`src/rtl/mem_responder.sv`:
```
// Word-addressed memory responder: req/ack handshake with a fixed number of
// wait states, byte-lane writes and out-of-range fault reporting.
module mem_responder #(
    parameter int WORDS       = 128,
    parameter int WAIT_STATES = 2
) (
    input  logic         clock,
    input  logic         reset,
    input  logic         req,
    input  logic         write_en,
    input  logic [0:3]   byte_en,
    input  logic [15:31] address,
    input  logic [0:31]  data_in,
    output logic [0:31]  data_out,
    output logic         ack,
    output logic         fault
);

    localparam int          AW    = (WORDS > 1) ? $clog2(WORDS) : 1;
    localparam logic [3:0]  WS    = 4'(WAIT_STATES);
    localparam logic [31:0] DEPTH = 32'(WORDS);

    typedef enum logic [1:0] {
        IDLE = 2'd0,
        WAIT = 2'd1,
        ACK  = 2'd2
    } state_t;

    state_t       state;
    logic [3:0]   cnt;
    logic [16:0]  addr_r;
    logic         we_r;
    logic [0:3]   be_r;
    logic [0:31]  wdata_r;

    logic [0:31]  mem [WORDS];

    logic         commit;
    logic [16:0]  sel_addr;
    logic         sel_we;
    logic [0:3]   sel_be;
    logic [0:31]  sel_data;
    logic         in_range;
    logic [AW-1:0] idx;

    // With zero wait states the request commits on its accepting edge, so the
    // live bus is used; otherwise the latched copy is used.
    always_comb begin
        commit   = 1'b0;
        sel_addr = addr_r;
        sel_we   = we_r;
        sel_be   = be_r;
        sel_data = wdata_r;
        if (state == IDLE) begin
            commit   = req && (WS == 4'd0);
            sel_addr = address;
            sel_we   = write_en;
            sel_be   = byte_en;
            sel_data = data_in;
        end else if (state == WAIT) begin
            commit = (cnt <= 4'd1);
        end else begin
            commit = 1'b0;
        end
        in_range = ({15'd0, sel_addr} < DEPTH);
        idx      = sel_addr[AW-1:0];
    end

    // Storage array: not reset, written only on the edge that enters ACK.
    always_ff @(posedge clock) begin
        if (commit && sel_we && in_range) begin
            for (int i = 0; i < 4; i++) begin
                if (sel_be[i]) begin
                    mem[idx][8*i +: 8] <= sel_data[8*i +: 8];
                end
            end
        end
    end

    // Handshake FSM with registered ack/fault/data_out.
    always_ff @(posedge clock or posedge reset) begin
        if (reset) begin
            state    <= IDLE;
            cnt      <= 4'd0;
            addr_r   <= 17'd0;
            we_r     <= 1'b0;
            be_r     <= 4'd0;
            wdata_r  <= 32'd0;
            ack      <= 1'b0;
            fault    <= 1'b0;
            data_out <= 32'd0;
        end else begin
            ack   <= commit;
            fault <= commit && !in_range;
            if (commit && !in_range) begin
                data_out <= 32'd0;
            end else if (commit && !sel_we) begin
                data_out <= mem[idx];
            end

            case (state)
                IDLE: begin
                    if (req) begin
                        addr_r  <= address;
                        we_r    <= write_en;
                        be_r    <= byte_en;
                        wdata_r <= data_in;
                        cnt     <= WS;
                        state   <= (WS == 4'd0) ? ACK : WAIT;
                    end
                end
                WAIT: begin
                    if (cnt <= 4'd1) begin
                        cnt   <= 4'd0;
                        state <= ACK;
                    end else begin
                        cnt <= cnt - 4'd1;
                    end
                end
                ACK: begin
                    state <= IDLE;
                end
                default: begin
                    state <= IDLE;
                end
            endcase
        end
    end

endmodule

```
`config.mk`:
```
export PLATFORM = asap7
export DESIGN_NAME = mem_responder
export DESIGN_NICKNAME = d
export VERILOG_FILES = /design/src/rtl/mem_responder.sv
export SDC_FILE = /design/constraint.sdc
export NUM_CORES = 2
export LEC_CHECK = 0
export BUFFER_PORTS_ARGS = -buffer_cell BUFx4_ASAP7_75t_R
export CAP_MARGIN = 10
export CORE_UTILIZATION = 55
export CORNER = BC
export CTS_BUF_LIST = BUFx8_ASAP7_75t_R
export CTS_CLUSTER_DIAMETER = 5
export DETAILED_ROUTE_END_ITERATION = 7
export PLACE_DENSITY = 0.73
export SKIP_CTS_REPAIR_TIMING = 1
export SLEW_MARGIN = 5
export SYNTH_ARGS = -nofsm -noshare
export SYNTH_HDL_FRONTEND = slang
export SYNTH_SLANG_ARGS = --single-unit
```
`constraint.sdc`:
```
# times in ps, capacitances in fF
create_clock -name clock -period 880 [get_ports clock]
set_input_delay 88 -clock clock [delete_from_list [all_inputs] [get_ports clock]]
set_output_delay 88 -clock clock [all_outputs]
set_load 1 [all_outputs]
```
==> After elaboration in Yosys (flattened, before gate mapping) <==
Memory sizes are Yosys's and may differ from the RTL's.
Cells that the tools add are included.
W data, S select, Z words.
{ "totals": {"wordCells": 54, "output_inout_bits": 34, "ram_bits": 4096, "ff_bits": 94, "romBits": 0, "mem_count": 1, "inputBits": 57, "latchBits": 0} }
{ "classes": {"muxes": 26, "n_bitwise": 0, "add_sub_neg": 1, "eq_ne": 3, "reduce_logical": 12, "n_div": 0, "shifts": 0, "mul": 0, "order_cmp": 2} }
{ "memory_table": {"columns": ["memory", "depth", "width", "rd", "rd_ports_with_merged_regs", "write_ports", "line", "text"], "rows": [
  ["mem", 128, 32, 1, 0, 1, "36", "logic [0:31] mem [WORDS];"]
]} }
{ "op_table": {"columns": ["cell", "count"], "rows": [
  ["$mux W32", 3],
  ["$lt A17 B8 Y1 const B", 1],
  ["$mux W17", 1],
  ["$mux W1", 15],
  ["$mux W4", 3],
  ["$pmux W4 S2", 1],
  ["$reduce_and A2 Y1", 3],
  ["$le A4 B1 Y1 const B", 1],
  ["$logic_and A1 B1 Y1", 4],
  ["$mux W2", 2],
  ["$pmux W2 S2", 1],
  ["$reduce_bool A2 Y1", 2],
  ["$sub A4 B1 Y4 const B", 1],
  ["$eq A2 B1 Y1 const B", 1],
  ["$logic_not A1 Y1", 2],
  ["$logic_not A2 Y1", 1],
  ["$ne A2 B1 Y1 const B", 1],
  ["$ne A2 B2 Y1 const B", 1]
]} }

==> Depth between registers and ports, before layout <==
{ "depth": {"depth_word": 7, "depth_mapped": 14, "ltp_nobuf": 9} }

==> Least setup slack after synthesis <==
No wires, ideal clock.
{ "synth_timing": {"path_type": "input-to-reg", "startpoint": "input port address[19] (netlist name)", "endpoint": "memory mem[67][13] (netlist name)", "path_slack_ps": 548.0, "cell_stages": 12, "n_path_buf": 4, "t_arrival_ps": 324.1, "cell_sequence": "OR4x1 > NOR2x2 > AO32x1 > AND3x1 > OA211x2 > BUFx3 > BUFx3 > AND4x1 > BUFx3 > BUFx2 > NOR2x1 > AO21x1"} }
{ "synth_between": {"elab_chain_cells": 5} }
{ "synth_rtl": {"columns": ["item", "line", "text"], "rows": [
  ["from (decl)", "12", "input logic [15:31] address,"],
  ["$mux W17", "54", "if (state == IDLE) begin"],
  ["$lt A17 B8 Y1", "65", "in_range = ({15'd0, sel_addr} < DEPTH);"],
  ["$logic_and A1 B1 Y1", "71", "if (commit && sel_we && in_range) begin"],
  ["$mux W1", "71", null],
  ["$mux W1 (not written as such)", "74", "mem[idx][8*i +: 8] <= sel_data[8*i +: 8];"],
  ["to (decl)", "36", null]
]} }
Every way passes these cells.

==> Final worst setup path <==
{ "layout_timing": {"startpoint": "register state[1]", "endpoint": "register data_out[3] (netlist name)"} }
{ "layout_between": {"elab_chain_cells": 6, "elab_cells_between_ends": 15, "classes_between": "order compare (1); eq/ne (1); mux (6); reduce/logical (6); memory (1)"} }
{ "layout_rtl": {"columns": ["item", "line", "text"], "rows": [
  ["from (decl)", "29", "state_t state;"],
  ["from (signal assigned)", "109", "state <= (WS == 4'd0) ? ACK : WAIT;"],
  ["parallel branches: the longest is 6 deep, another holds $mem_v2 Z128 W32", null, null],
  ["to (signal assigned)", "98", "data_out <= mem[idx];"],
  ["to (decl)", "14", "output logic [0:31] data_out,"]
]} }
Several ways; the timed one is not identified. The select of a mux whose other input is x is not followed.
A chain may end at the register's enable or synchronous reset.

==> impl_results.html <==
<table>
<tr><th>Metric</th><th>Value</th></tr>
<tr><th colspan="2">Outcome</th></tr>
<tr><td>Status</td><td>complete, but fails checks</td></tr>
<tr><td>Violated checks</td><td>max-slew violations</td></tr>
<tr><th colspan="2">GRT</th></tr>
<tr><td>Leftover overflow at the end of global routing</td><td>0</td></tr>
<tr><td>Total routing usage reported by global routing</td><td>14.3%</td></tr>
<tr><td>Wire length of the first global-routing pass</td><td>99.8 mm</td></tr>
<tr><td>Maximum number of pins on one net before global-route repair</td><td>136</td></tr>
<tr><td>Vias in the first global route</td><td>170k</td></tr>
<tr><th colspan="2">Layout</th></tr>
<tr><td>Synthesis-to-layout area growth</td><td>0.0610%</td></tr>
<tr><td>Filler cell count</td><td>25.1k</td></tr>
<tr><td>Number of antenna cells inserted</td><td>0</td></tr>
<tr><td>Final core utilization</td><td>55.3%</td></tr>
<tr><td>Count of placed standard cells in the final layout, fillers left out</td><td>21.5k</td></tr>
<tr><td>Post-route cell area</td><td>0.00284 mm2</td></tr>
<tr><td>Net count of the finished layout</td><td>20.3k</td></tr>
<tr><td>Ratio of cells with drive above 1 in the final layout</td><td>15.8%</td></tr>
<tr><th colspan="2">Route</th></tr>
<tr><td>Via count normalized by instance count</td><td>9.26</td></tr>
<tr><td>Number of antenna-violating nets in the routed design</td><td>0</td></tr>
<tr><td>Total number of vias</td><td>199k</td></tr>
<tr><td>Detailed-route DRC error count</td><td>0</td></tr>
<tr><td>Detailed Route WL</td><td>68.2 mm</td></tr>
<tr><td>Drt initial violations</td><td>5,254</td></tr>
<tr><td>Wire length per cell</td><td>3.18 um</td></tr>
<tr><td>TritonRoute pass-1 iters</td><td>6</td></tr>
<tr><th colspan="2">Placement</th></tr>
<tr><td>Buffers added on ports</td><td>90</td></tr>
<tr><td>Placer's final routability congestion estimate</td><td>0.580</td></tr>
<tr><td>Post-DP Area</td><td>0.00269 mm2</td></tr>
<tr><td>Detailed-placement wirelength estimate</td><td>37.9 mm</td></tr>
<tr><td>Cell total after placement</td><td>20.4k</td></tr>
<tr><th colspan="2">Die</th></tr>
<tr><td>Area of the die</td><td>0.00545 mm2</td></tr>
<tr><td>Core region area</td><td>0.00513 mm2</td></tr>
<tr><td>Die Y</td><td>73.8 um</td></tr>
<tr><td>Horizontal die dimension</td><td>73.8 um</td></tr>
<tr><td>Standard-cell row count</td><td>265</td></tr>
<tr><td>Number of primary I/O pins</td><td>91</td></tr>
<tr><td>Effective utilization at floorplan</td><td>55.3%</td></tr>
<tr><th colspan="2">Flow run</th></tr>
<tr><td>Max Cap Violations</td><td>0</td></tr>
<tr><th colspan="2">Setup path</th></tr>
<tr><td>Crit path launch type</td><td>flop</td></tr>
<tr><td>Setup CP Type</td><td>reg2reg</td></tr>
<tr><td>Required arrival time at the worst endpoint</td><td>978 ps</td></tr>
<tr><td>Largest fanout of any net on the critical path</td><td>125</td></tr>
<tr><td>Crit path largest cell delay</td><td>63 ps</td></tr>
<tr><td>Slowest cell on the critical path</td><td>DFFASRHQNx1_ASAP7_75t_R</td></tr>
<tr><td>CP Cell Sequence</td><td>NAND2x2 -&gt; OR2x6 -&gt; AND2x6 -&gt; BUFx24 -&gt; BUFx24 -&gt; NAND2x1 -&gt; AO32x1 -&gt; OA21x2 -&gt; OR4x1 -&gt; AO221x1 -&gt; AO21x1</td></tr>
<tr><td>Capturing element type of the critical path</td><td>flop</td></tr>
<tr><td>Most Frequent Cell on Critical Path</td><td>BUFx24_ASAP7_75t_R</td></tr>
<tr><td>Data arrival time of the critical path</td><td>750 ps</td></tr>
<tr><th colspan="2">Power</th></tr>
<tr><td>Static power due to leakage</td><td>1850 nW</td></tr>
<tr><td>Power per standard cell area</td><td>8890 mW/mm2</td></tr>
<tr><td>Largest vdd supply drop</td><td>0.00602 V</td></tr>
<tr><th colspan="2">Clock network</th></tr>
<tr><td>TritonCTS clock tree</td><td>done</td></tr>
<tr><td>Clock tree root driver cell</td><td>BUFx8_ASAP7_75t_R</td></tr>
<tr><td>Clock network latency to the later pin of the worst-skew pair</td><td>116 ps</td></tr>
<tr><td>CTS H-Tree Depth</td><td>6</td></tr>
<tr><td>Clock sink count</td><td>4,190</td></tr>
<tr><td>Clock buffer depth</td><td>4</td></tr>
<tr><td>Clock-pin slew of the registers on the worst-case setup and hold paths</td><td>11 ps</td></tr>
<tr><td>Num CTS Buffers</td><td>554</td></tr>
<tr><th colspan="2">STA</th></tr>
<tr><td>Post-route minimum period</td><td>652 ps</td></tr>
<tr><td>Hold violation count in the final report</td><td>0</td></tr>
<tr><td>Pin slew with the least headroom to its limit</td><td>453 ps</td></tr>
<tr><td>Unrepaired setup endpoints after global routing</td><td>no</td></tr>
<tr><td>Worst hold slack after final layout</td><td>13.5 ps</td></tr>
<tr><td>Final setup TNS</td><td>0 ps</td></tr>
<tr><td>Final-report max-slew violation count</td><td>132</td></tr>
<tr><td>Post-route fraction of the period consumed by the critical path</td><td>74.1%</td></tr>
<tr><td>Max Clock Freq</td><td>1530 MHz</td></tr>
<tr><td>Setup violations, final</td><td>0</td></tr>
<tr><td>Max-Slew Margin vs Limit</td><td>-41.6%</td></tr>
<tr><td>Skew final</td><td>9.60 ps</td></tr>
<tr><th colspan="2">Hold path</th></tr>
<tr><td>Worst Hold Class</td><td>in2reg</td></tr>
<tr><th colspan="2">Yosys</th></tr>
<tr><td>Seq cells post-synth</td><td>4,190</td></tr>
<tr><td>Ys async rst share</td><td>2.24%</td></tr>
<tr><td>Sequential element share of the synthesized area</td><td>43.3%</td></tr>
<tr><td>Synth Flop Type</td><td>DFFHQNx1_ASAP7_75t_R</td></tr>
<tr><td>Average cell area after synthesis</td><td>0.130 um2</td></tr>
<tr><td>Synth cell types</td><td>30</td></tr>
<tr><td>Synthesized cell area</td><td>0.00284 mm2</td></tr>
<tr><td>Synth warn</td><td>1</td></tr>
<tr><td>Post-Synthesis Cells</td><td>21.8k</td></tr>
</table>
-- cell type report --
type	count	area, um2	area share (%)
Tap cell	797	23.2	0.818
Clock inverter	337	22.5	0.792
Multi-Input combinational cell	14900	1400	49.1
Tie cell	94	4.11	0.145
Sequential cell	4190	1230	43.3
Inverter	47	2.07	0.0729
Timing Repair Buffer	473	49.6	1.75
Clock buffer	651	114	4.01
-- per-layer routing --
| metal | up-vias | wire, um | global-route usage, % |
|---|---|---|---|
| M1 | 72700 | - | - |
| M5 | 24 | 1300 | 1.88 |
| M6 | 11 | 54 | 0.0576 |
| M3 | 15100 | 32100 | 28.2 |
| M2 | 110000 | 25200 | 35.5 |
| M4 | 1258 | 9500 | 4.02 |
| M7 | - | 61 | 0.0703 |
-- layout by cell type (no fill, tap or decap), types with 179 or more instances in the layout --
cell and n:
AO32x1_ASAP7_75t_R 513, OR3x1_ASAP7_75t_R 519, OAI21x1_ASAP7_75t_R 515, NAND2x1_ASAP7_75t_R 1117
AO21x1_ASAP7_75t_R 4387, DFFHQNx1_ASAP7_75t_R 4096, AND3x1_ASAP7_75t_R 1065, INVx1_ASAP7_75t_R 181
OA33x2_ASAP7_75t_R 512, BUFx3_ASAP7_75t_R 179, BUFx8_ASAP7_75t_R 651, AND4x1_ASAP7_75t_R 547
OA21x2_ASAP7_75t_R 1371, NOR2x1_ASAP7_75t_R 4134
-- Yosys cell counts, types with 5 or more instances --
master,count,area (um2)
BUFx4f_ASAP7_75t_R,11,1.28
OR4x1_ASAP7_75t_R,66,6.74
INVx1_ASAP7_75t_R,47,2.06
DFFHQNx1_ASAP7_75t_R,4096,1190
NAND2x1_ASAP7_75t_R,1125,98.4
NOR2x1_ASAP7_75t_R,4137,362
AO21x1_ASAP7_75t_R,4389,384
BUFx3_ASAP7_75t_R,873,76.4
AO221x1_ASAP7_75t_R,32,4.67
AND4x1_ASAP7_75t_R,547,55.8
OA33x2_ASAP7_75t_R,512,74.6
BUFx2_ASAP7_75t_R,1853,135
AND2x2_ASAP7_75t_R,21,1.84
OR3x1_ASAP7_75t_R,519,45.4
OAI22x1_ASAP7_75t_R,32,4.67
AND3x1_ASAP7_75t_R,1065,93.2
OAI21x1_ASAP7_75t_R,515,60.1
AO32x1_ASAP7_75t_R,513,59.8
DFFASRHQNx1_ASAP7_75t_R,94,35.6
AOI21x1_ASAP7_75t_R,5,0.583
OA211x2_ASAP7_75t_R,6,0.700
OA21x2_ASAP7_75t_R,1371,140
-- path summary, 6_finish.rpt --
check / from / endpoint / slack, ps / cells after the start
worst max-delay path: state[1]$_DFFE_PP0P_ / data_out[3]$_DFFE_PP0P_ / 228 / 11
worst min-delay path: data_in[23] / wdata_r[23]$_DFFE_PP0P_ / 14 / 3
worst max register to register: state[1]$_DFFE_PP0P_ / data_out[3]$_DFFE_PP0P_ / 228 / 11
worst min register to register: cnt[3]$_DFFE_PP0P_ / cnt[3]$_DFFE_PP0P_ / 45 / 2
max in group asynchronous: reset / data_out[11]$_DFFE_PP0P_ / 719 / 3
min in group asynchronous: reset / ack$_DFF_PP0_ / 19 / 2
-- critical path: cells and delay by family (launching register included) --
kind | cells | cell delay, ps
AO/OA/AOI/OAI | 4 | 86
buffers and inverters | 2 | 85
flip-flops | 1 | 63
AND/OR/NAND/NOR | 5 | 165
-- cells by family after synthesis --
family                 Yosys count  synth area share [%]
AND/OR/NAND/NOR               7491                  23.4
AO/OA/AOI/OAI                 7375                  25.7
flip-flops                    4190                  43.3
buffers and inverters         2787                  7.58
other                            1               0.00154
-- registers in the layout, indices dropped and copies added, names as in the netlist --
register	count
data_out	32
addr_r	17
mem	4096
state	2
cnt	4
ack	1
we_r	1
be_r	4
wdata_r	32
fault	1
-- metrics by stage --
stage                     total power, mW  worst slack (ps)
final                                25.3               228
after global routing                 25.7               253
after CTS                            24.9               305
after detailed placement             18.8               302
after global placement               18.8               299
after floorplan                      17.1               548
-- where the power goes --
part	internal, mW	total, mW	switching, mW	leakage (nW)
Clock	3.47	6.35	2.88	112
Sequential	7.22	7.27	0.0507	517
Combinational	3.89	11.6	7.75	1220
(Power assumes the default switching activity.)
